$ cat config.mk
export PLATFORM = ihp-sg13g2
export DESIGN_NAME = iterative_multiplier
export DESIGN_NICKNAME = d
export VERILOG_FILES = /design/src/rtl/iterative_multiplier.sv
export SDC_FILE = /design/constraint.sdc
export NUM_CORES = 1
export LEC_CHECK = 0
export BUFFER_PORTS_ARGS = -buffer_cell sg13g2_buf_2
export CORE_ASPECT_RATIO = 1.25
export CORE_UTILIZATION = 40
export CTS_CLUSTER_DIAMETER = 200
export DETAILED_ROUTE_END_ITERATION = 8
export PLACE_DENSITY = 0.67
export SLEW_MARGIN = 20
export SYNTH_ARGS = -nofsm -noshare
export SYNTH_HDL_FRONTEND = slang
export SYNTH_SLANG_ARGS = --single-unit
$ cat constraint.sdc
create_clock -name clk -period 1.29 [get_ports clk]
set_input_delay 0 -clock clk [delete_from_list [all_inputs] [get_ports clk]]
set_output_delay 0 -clock clk [all_outputs]
set_load 0.02 [all_outputs]
$ cat src/rtl/iterative_multiplier.sv
// Iterative shift-add unsigned multiplier.
// One partial-product step per clock; a WIDTH x WIDTH product takes WIDTH CALC
// cycles, then a one-cycle DONE state before returning to IDLE.
module iterative_multiplier #(
    parameter int unsigned WIDTH = 6
) (
    input  logic                 clk,
    input  logic                 reset,
    input  logic                 start,
    input  logic [WIDTH-1:0]     A,
    input  logic [WIDTH-1:0]     B,
    output logic [2*WIDTH-1:0]   P,
    output logic                 busy,
    output logic                 done
);

    localparam int unsigned CntW = $clog2(WIDTH + 1);
    localparam logic [CntW-1:0] LastCnt = CntW'(WIDTH - 1);

    typedef enum logic [1:0] {
        StIdle,
        StCalc,
        StDone
    } state_e;

    state_e               state_q, state_d;
    logic [WIDTH-1:0]     mcand_q, mcand_d;
    logic [WIDTH-1:0]     hi_q, hi_d;
    logic [WIDTH-1:0]     lo_q, lo_d;
    logic                 c_q, c_d;
    logic [CntW-1:0]      cnt_q, cnt_d;
    logic [2*WIDTH-1:0]   p_q, p_d;

    // {C,Hi} after the conditional add, and {C,Hi,Lo} after the right shift
    logic [WIDTH:0]       sum;
    logic [2*WIDTH:0]     shifted;

    // One shift-add step computed from the current accumulator
    always_comb begin
        sum     = lo_q[0] ? ({1'b0, hi_q} + {1'b0, mcand_q}) : {c_q, hi_q};
        shifted = {sum, lo_q} >> 1;
    end

    // Next-state and datapath update
    always_comb begin
        state_d = state_q;
        mcand_d = mcand_q;
        hi_d    = hi_q;
        lo_d    = lo_q;
        c_d     = c_q;
        cnt_d   = cnt_q;
        p_d     = p_q;
        unique case (state_q)
            StIdle: begin
                if (start) begin
                    mcand_d = A;
                    lo_d    = B;
                    hi_d    = '0;
                    c_d     = 1'b0;
                    cnt_d   = '0;
                    state_d = StCalc;
                end
            end
            StCalc: begin
                c_d   = shifted[2*WIDTH];
                hi_d  = shifted[2*WIDTH-1:WIDTH];
                lo_d  = shifted[WIDTH-1:0];
                cnt_d = cnt_q + CntW'(1);
                if (cnt_q == LastCnt) begin
                    p_d     = shifted[2*WIDTH-1:0];
                    state_d = StDone;
                end
            end
            StDone: begin
                // start is deliberately ignored here
                state_d = StIdle;
            end
            default: begin
                state_d = StIdle;
            end
        endcase
    end

    // State and datapath registers, asynchronously cleared
    always_ff @(posedge clk or posedge reset) begin
        if (reset) begin
            state_q <= StIdle;
            mcand_q <= '0;
            hi_q    <= '0;
            lo_q    <= '0;
            c_q     <= 1'b0;
            cnt_q   <= '0;
            p_q     <= '0;
        end else begin
            state_q <= state_d;
            mcand_q <= mcand_d;
            hi_q    <= hi_d;
            lo_q    <= lo_d;
            c_q     <= c_d;
            cnt_q   <= cnt_d;
            p_q     <= p_d;
        end
    end

    // Status outputs decoded straight from the state register
    always_comb begin
        busy = (state_q == StCalc);
        done = (state_q == StDone);
        P    = p_q;
    end

endmodule

==> out/metrics.cfg, run 1 <==
[critical_path]
crit_fanout = 4
end_kind = register
startpoint_type = register
path_cells = a22oi_1 > nor4_2 > or2_1 > mux2_1 > nor2_2 > xor2_1 > o21ai_1
slowest_delay_ns = 0.22
cp_data_required_time_ns = 1.39
critPathKind = reg -> reg
worst_ep_arrival_time_ns = 1.33
crit_path_top_delay_cell = dfrbpq_1

[timing]
finalCritPeriodShare_pct = 95.6
relSlewSlack_pct = 85.7
hold_slack_ns = 0.0535
fmax_ghz = 0.811
finClkSkew_ns = 0.00553
setup_viol = 0
final_hold_viol_count = 0
drv_slew = 0
rsz0062_at_grt = true
tightest_slew_ns = 0.359
fin_ws_ns = 0.0572
finalCriticalPeriod_ns = 1.23
drv_fanout = 0

[synth]
yosys-top-cells-area = dfrbpq_1, o21ai_1, nand2_1, a21oi_1, mux2_1
synth.ff_latch_count = 35
synth_top_area_cell = dfrbpq_1
synthFlopType = dfrbpq_1
synth.avg_cell_area_um2 = 16.5
postSynthNetCount = 215
synth.distinct_cells = 27
synthCells = 200
synth-warning-count = 1
synth_top_area_share_pct = 52.0
mappedNetlistArea_mm2 = 0.00330
seq_area_frac_synth_pct = 52.0

[detailed_routing]
dr.first_iter.drc_count = 86
drt_pass1_iterations = 4
detail-route-antenna-nets = 0
dr_total_vias = 1592
wl_per_cell_um = 22.3
routed_wl_um = 5870
routed_via_density = 6.03
drc_errors = 0

[grt]
grt_busiest_layer = Metal2
grt_util_metal4_pct = 0
use_metal3_pct = 7.12
antenna_found_initial = 0
grt_pass1_wl_um = 9500
grt_overflow = 0
track_usage_pct = 5.39
grt_max_degree = 9
grtUsagemetal2_pct = 15.9
grt_pass1_vias = 1576

[run_status]
status = finished, final reports clean

[clock_tree]
cts-root-buf = buf_4
htree_levels = 3
numCtsBuffers = 9
cts_tree = built
cts.sinks = 35
cts_max_path_buffers = 2
cts.clk_slew.worst_paths_ns = 0.04
insertion_delay_ns = 0.22

[die]
core_area_mm2 = 0.00793
die_w_um = 116
dieArea_mm2 = 0.0159
dieHeight_um = 137
rows = 26
initial_utilization_pct = 41.6
io_pins = 29
taps = 0

[final_layout]
antenna_cells = 0
final_util_pct = 49.7
drive_gt1_share_pct = 18.2
nNetsFinal = 276
area_growth_pct = 19.4

[power]
vdd_ir_drop_max_mv = 10.8
p_leak_uw = 0.271
power_frac_seq_pct = 54.2
p_int_uw = 3060
combPwrFrac_pct = 34.0
powerDensity_mw_per_mm2 = 1120
switching_share_pct = 30.5
switchingPower_uw = 1340
pwr-share-clk_pct = 11.8

[placed_design]
port-buffer-count = 28
gp_congestion = 0.486
dp_hpwl_um = 4470
place_worst_setup_slack_ns = 0.0678

[min_path]
min_path_type = in -> reg

[job]
cap_viol_max_count = 0

## power groups by stage
stage	clock, µW	combinational, µW	sequential, µW
after detailed placement	0	1470	2400
after global placement	0	1460	2390
final	519	1500	2380
after floorplan	0	1020	2410
after global routing	581	1670	2430
after CTS	534	1510	2380
## critical path, delay by kind of cell (launching register included)
kind | cells | cell delay, ns
AOI/OAI and AO/OA | 2 | 0.20
xor gates and xnor gates | 1 | 0.13
DFF | 1 | 0.22
muxes | 1 | 0.17
and+or+nand+nor | 3 | 0.39
## logic make-up (layout without fill, tap and decap cells)
kind of cell	count (synthesis)	after routing	share of synthesized area, %
and+or+nand+nor	73	73	18.7
AOI/OAI and AO/OA	56	56	16.5
DFF	35	35	52.0
buffers and inverters	20	84	4.84
xor gates and xnor gates	8	8	3.52
muxes	8	8	4.45
## worst paths after layout
| check | start | to | slack (ns) | cells past startpoint |
|---|---|---|---|---|
| min reg2reg | P[11] | P[11] | 0.29 | 2 |
| max reg2reg | hi_q[0] | P[10] | 0.06 | 7 |
| max in group asynchronous | reset | lo_q[1] | 0.77 | 4 |
| min | B[0] | lo_q[0] | 0.05 | 4 |
| max | hi_q[0] | P[10] | 0.06 | 7 |
| min in group asynchronous | reset | lo_q[2] | 0.11 | 2 |
## per-layer routing
| metal | up-vias | wire length (µm) |
|---|---|---|
| Metal2 | 720 | 3390 |
| Metal1 | 834 | - |
| Metal5 | - | 0 |
| Metal3 | 38 | 2330 |
| Metal4 | 0 | 157 |
## placed cells by master (no fill, tap or decap), types with 4 or more instances in the layout
| master | synthesis | layout |
|---|---|---|
| dlygate4sd3_1 | 0 | 10 |
| dfrbpq_1 | 35 | 34 |
| or2_1 | 5 | 5 |
| mux2_1 | 7 | 7 |
| a21oi_1 | 15 | 15 |
| a21o_1 | 4 | 4 |
| nand3_1 | 8 | 8 |
| buf_2 | 0 | 31 |
| nand2_1 | 32 | 32 |
| nor2_1 | 11 | 11 |
| buf_4 | 5 | 10 |
| xor2_1 | 5 | 5 |
| buf_1 | 3 | 16 |
| o21ai_1 | 31 | 31 |
| inv_1 | 12 | 17 |
## synthesized netlist by cell type, drive strengths merged, types with 2 or more instances
library cell and n:
mux2 8, nand3 8, nor2 13, xor2 5, dfrbpq 35, a22oi 3, buf 8, nor3 3
a21o 4, nand2b 2, a221oi 3, a21oi 15, o21ai 31, xnor2 3, or2 5, nand2 32
nor2b 3, and2 3, inv 12
## per-stage QoR
stage                     std cells  setup TNS (ns)  cell area, µm²  power, µW
after detailed placement        238               0            3600       3870
after floorplan                 200               0            3300       3430
after CTS                       262               0            3920       4420
after global placement          238               0            3600       3850
final                           264               0            3940       4400
after global routing            264         -0.0207            3940       4680
## state kept, by name (all words and copies together) (netlist names)
register	count
mcand_q	6
lo_q	6
hi_q	6
P	12
state_q	2
cnt_q	3
## layout make-up
| class | count | area, µm² |
|---|---|---|
| Clock buffer | 9 | 131 |
| Fill cell | 464 | 3980 |
| Multi-Input combinational cell | 145 | 1430 |
| Inverter | 12 | 65.3 |
| Timing Repair Buffer | 58 | 575 |
| Clock inverter | 5 | 27.2 |
| Sequential cell | 35 | 1720 |
## timing repair
action / CTS / global route
setup endpoints to repair: 0 / 4
endpoints found under the hold margin: 10 / 0
setup buffers: 0 / 2
gates resized for setup: 0 / 1
hold buffers: 10 / 0
No activity file was read; power rests on OpenSTA's default activity.
==> run 2: changes to the inputs <==
CORE_UTILIZATION = 48   (was 40)
PLACE_DENSITY = 0.77   (was 0.67)
==> run 2 against run 1 <==
Compared with the run above: first-iteration DRC count rose by 45%; wire length rose by 3.3%; worst setup slack got worse by 0.0099 ns; register-to-register slack hardly changed; global-route usage grew 0.99 points; hold slack got worse by 0.0043 ns; combinational power rose by 3%.
==> out/metrics.cfg, run 2 (synthesis results as in run 1) <==
[run_status]
status = finished, final reports clean

[final_layout]
layout_common_cells = nand2_1, dfrbpq_1, o21ai_1, buf_2, buf_1
design_area_mm2 = 0.00399
fillCellCount = 361
largest_reg_flops = 12
final_common_cell = nand2_1
antenna_cells = 0
regArea_mm2 = 0.00172
multi_input_area_mm2 = 0.00145
area_growth_pct = 20.8
drive_gt1_share_pct = 20.7
nNetsFinal = 278
fin_cells = 266

[critical_path]
timing.rr.start = mcand_q[1]
startpoint_type = register
crit_fanout = 5
end_kind = register
path_cells = a22oi_1 > nor4_2 > or2_1 > mux2_1 > nor2_2 > xor2_1 > o21ai_1
ff2ff_path_depth = 7
worst_ep_arrival_time_ns = 1.34
cp_data_required_time_ns = 1.39
crit_path_top_delay_cell = dfrbpq_2
rr_endpoint = P[10]
slowest_delay_ns = 0.22
critPathKind = reg -> reg
reg2reg_slack_ns = 0.05

[die]
taps = 0
initial_utilization_pct = 49.5
core_area_mm2 = 0.00666
rows = 24
io_pins = 29
dieHeight_um = 128
dieArea_mm2 = 0.0139
die_w_um = 109

[grt]
grt_overflow = 0
track_usage_pct = 6.38
grt_busiest_layer = Metal2
antenna_found_initial = 0
grt_util_metal4_pct = 0.143
grt_max_degree = 9
grt_pass1_wl_um = 9880
grt_pass1_vias = 1651
use_metal3_pct = 8.51
grtUsagemetal2_pct = 18.4

[timing]
fin_ws_ns = 0.0473
drv_slew = 0
finalCritPeriodShare_pct = 96.3
tightest_slew_ns = 0.409
finClkSkew_ns = 0.00479
finalCriticalPeriod_ns = 1.24
fin_setup_tns_ns = 0
drv_fanout = 0
relSlewSlack_pct = 83.7
setup_viol = 0
final_hold_viol_count = 0
fmax_ghz = 0.805

[detailed_routing]
dr_total_vias = 1652
drt_pass1_iterations = 4
wl_per_cell_um = 22.8
routed_wl_um = 6070
drc_errors = 0
detail-route-antenna-nets = 0
routed_via_density = 6.21
dr.first_iter.drc_count = 125

[power]
p_leak_uw = 0.189
power_uw = 4490
powerDensity_mw_per_mm2 = 1130
vdd_ir_drop_max_mv = 17.7

[placed_design]
gp_congestion = 0.478
dp_hpwl_um = 4500
dp.cells = 236
dpl_cell_area_mm2 = 0.00359
port-buffer-count = 28
place_worst_setup_slack_ns = 0.0342

[job]
cap_viol_max_count = 0

[min_path]
holdPathEnd = lo_q[0]
min_path_cells = 4
hp-start = B[0]
min_path_type = in -> reg

[clock_tree]
htree_levels = 3
cts.sinks = 35
cts.clk_slew.worst_paths_ns = 0.04
cts_tree = built
cts_max_path_buffers = 2
numCtsBuffers = 9
cts-root-buf = buf_4
insertion_delay_ns = 0.22

run 2: cell types whose count changed in the layout (fill, tap and decap cells not counted), sizes merged:
cell,change
buf,+2
run 2: worst max-delay path by stage:
stage	slack [ns]	start	to	cells past startpoint
2_1_floorplan	0.16	mcand_q[1]	hi_q[4]	7
3_3_place_gp	0.08	mcand_q[1]	hi_q[4]	7
3_5_place_dp	0.03	mcand_q[1]	P[10]	7
4_1_cts	0.03	mcand_q[1]	P[10]	7
5_1_grt	-0.04	mcand_q[1]	hi_q[3]	7
6_report	0.05	mcand_q[1]	P[10]	7
run 2: cell type report:
type	count	share of cell area (%)
Timing Repair Buffer	60	14.9
Clock inverter	5	0.683
Multi-Input combinational cell	145	36.3
Inverter	12	1.64
Clock buffer	9	3.28
Sequential cell	35	43.2
run 2: report_power, final:
group	switching [µW]	total, µW	internal (µW)
logic	868	1550	684
clock network	254	521	267
registers	272	2410	2140
run 2: worst max-delay path: cells and delay by family (launching register included):
| family | cells | cell delay [ns] |
|---|---|---|
| xor gates and xnor gates | 1 | 0.13 |
| muxes | 1 | 0.17 |
| DFF | 1 | 0.22 |
| and+or+nand+nor | 3 | 0.40 |
| AOI/OAI and AO/OA | 2 | 0.19 |
run 2: per-layer routing:
layer	share of wire, %	wire length (µm)
Metal3	39	2350
Metal4	5.7	343
Metal2	56	3370
Metal5	0	0
run 2: metrics by stage:
step	util, %	hold WS [ns]
floorplan	-	0.0956
global placement	53.9	0.162
detailed placement	53.9	0.162
CTS	58.8	0.0427
global route	59.8	0.0332
finish	59.8	0.0492
run 2: repair_timing:
action	in CTS	in global routing
endpoints found under the setup margin	0	5
setup buffers	0	6
gates resized for setup	0	8
hold endpoints to repair	10	0
hold buffers	10	0
==> run 3: changes to the inputs <==
HOLD_SLACK_MARGIN = 0.03   (was default)
clock period = 1.6 ns   (was 1.29 ns; I/O delays follow)
==> run 3 against run 2 <==
Compared with the run above: sequential cell count did not move; critical path depth did not move; die area did not move; worst setup slack improved by 0.30 ns; hold slack got worse by 0.0071 ns; first-iteration DRC count rose by 42%; combinational power fell by 23%; total power fell by 21%; sequential share of layout area rose by 1.0 points; clock-buffer cell count did not move; highest routed layer unchanged.
==> out/metrics.cfg, run 3 (synthesis results as in run 1) <==
[die]
dieHeight_um = 128
taps = 0
core_area_mm2 = 0.00666
die_w_um = 109
io_pins = 29
initial_utilization_pct = 49.5
dieArea_mm2 = 0.0139
rows = 24

[power]
powerDensity_mw_per_mm2 = 911
p_leak_uw = 0.196
vdd_ir_drop_max_mv = 9.09

[critical_path]
critPathKind = reg -> reg
crit_buf_inv = 0
worst_ep_arrival_time_ns = 1.35
crit_fanout = 5
path_cells = a22oi_1 > nor4_2 > or2_1 > mux2_1 > nor2_2 > xor2_1 > o21ai_1
cp_top_family = simple AND/OR/NAND/NOR gates
timing.rr.start = mcand_q[1]
startpoint = mcand_q[1]
reg2reg_slack_ns = 0.35
crit_path_top_delay_cell = dfrbpq_1
slowest_delay_ns = 0.24
startpoint_type = register
end_kind = register
cp_data_required_time_ns = 1.69

[timing]
rsz0062_at_grt = false
finalCritPeriodShare_pct = 78.3
setup_viol = 0
drv_fanout = 0
tightest_slew_ns = 0.416
fmax_ghz = 0.798
finalCriticalPeriod_ns = 1.25
relSlewSlack_pct = 83.4
final_hold_viol_count = 0
finClkSkew_ns = 0.00463
fin_setup_tns_ns = 0
drv_slew = 0

[placed_design]
port-buffer-count = 28
dp_hpwl_um = 4550
gp_congestion = 0.477
dpl_cell_area_mm2 = 0.00357

[final_layout]
layout_common_cells = dfrbpq_1, nand2_1, o21ai_1, buf_2, inv_1
design_area_mm2 = 0.00388
area_growth_pct = 17.5
drive_gt1_share_pct = 17.9
antenna_cells = 0
nNetsFinal = 269
largest_reg_flops = 12
final_common_cell = dfrbpq_1

[grt]
grt_overflow = 0
track_usage_pct = 6.36
grt_pass1_wl_um = 9730
antenna_found_initial = 0
grt_max_degree = 9
grt_pass1_vias = 1623

[run_status]
status = finished, final reports clean

[detailed_routing]
routed_wl_um = 5910
detail-route-antenna-nets = 0
drt_pass1_iterations = 4
dr_total_vias = 1582
wl_per_cell_um = 23.0
routed_via_density = 6.16
dr.first_iter.drc_count = 178
drc_errors = 0

[clock_tree]
cts.sinks = 35
cts.clk_slew.worst_paths_ns = 0.04
cts_setup_buffers = 0
cts_max_path_buffers = 2
cts_tree = built
insertion_delay_ns = 0.22
cts-root-buf = buf_4
htree_levels = 3
ctsResizeCount = 0
numCtsBuffers = 9

[min_path]
min_path_type = in -> reg
hp-start = B[3]

[job]
cap_viol_max_count = 0

run 3: changes by cell type in the layout (fill, tap and decap cells not counted):
cell and delta:
buf_4 -1, nor3_2 -1, dfrbpq_2 -4, dlygate4sd3_1 -1
nor2_1 +2, dfrbpq_1 +4, nor2_2 -2, a21oi_2 -1
a21oi_1 +1, nor3_1 +1, buf_1 -7
run 3: metal layers:
metal   up-vias  routed length, µm  global-route usage [%]
Metal1      824                  -                       -
Metal2      728               3470                    19.0
Metal3       30               2290                    8.02
Metal4        0                143                   0.143
Metal5        -                  0                       0
run 3: final timing paths:
| path | to | depth (start not counted) |
|---|---|---|
| max | hi_q[4] | 7 |
| min | lo_q[3] | 3 |
| max reg2reg | hi_q[4] | 7 |
| min reg2reg | P[11] | 2 |
| max in group asynchronous | hi_q[4] | 4 |
| min in group asynchronous | cnt_q[2] | 3 |
run 3: timing repair:
item                                    CTS  global route
endpoints found under the setup margin    0             0
hold buffers                              9             0
hold endpoints to repair                  9             0
run 3: layout make-up:
cell class,instances,area (µm²)
Clock buffer,9,131
Multi-Input combinational cell,145,1430
Inverter,12,65.3
Fill cell,369,2790
Timing Repair Buffer,51,513
Sequential cell,35,1710
Clock inverter,5,27.2
run 3: report_power, final:
group	switching (µW)	internal [µW]
registers	212	1720
clock network	203	215
logic	674	512
total	1090	2440
run 3: worst register-to-register path: stages (launching register included):
cell      delay [ns]
dfrbpq_1        0.24
a22oi_1         0.13
nor4_2          0.18
or2_1           0.14
mux2_1          0.17
nor2_2          0.06
xor2_1          0.14
o21ai_1         0.07
run 3: stage by stage:
| stage | power, µW | hold WS (ns) | setup slack, ns | cells | utilization (%) |
|---|---|---|---|---|---|
| final | 3530 | 0.0422 | 0.346 | 257 | 58.2 |
| after global routing | 3760 | 0.0543 | 0.251 | 257 | 58.2 |
| after CTS | 3540 | 0.0344 | 0.360 | 257 | 58.2 |
| after detailed placement | 3110 | 0.164 | 0.375 | 234 | 53.6 |
| after global placement | 3080 | 0.160 | 0.397 | 234 | 53.6 |
| after floorplan | 2770 | 0.0956 | 0.473 | 200 | - |
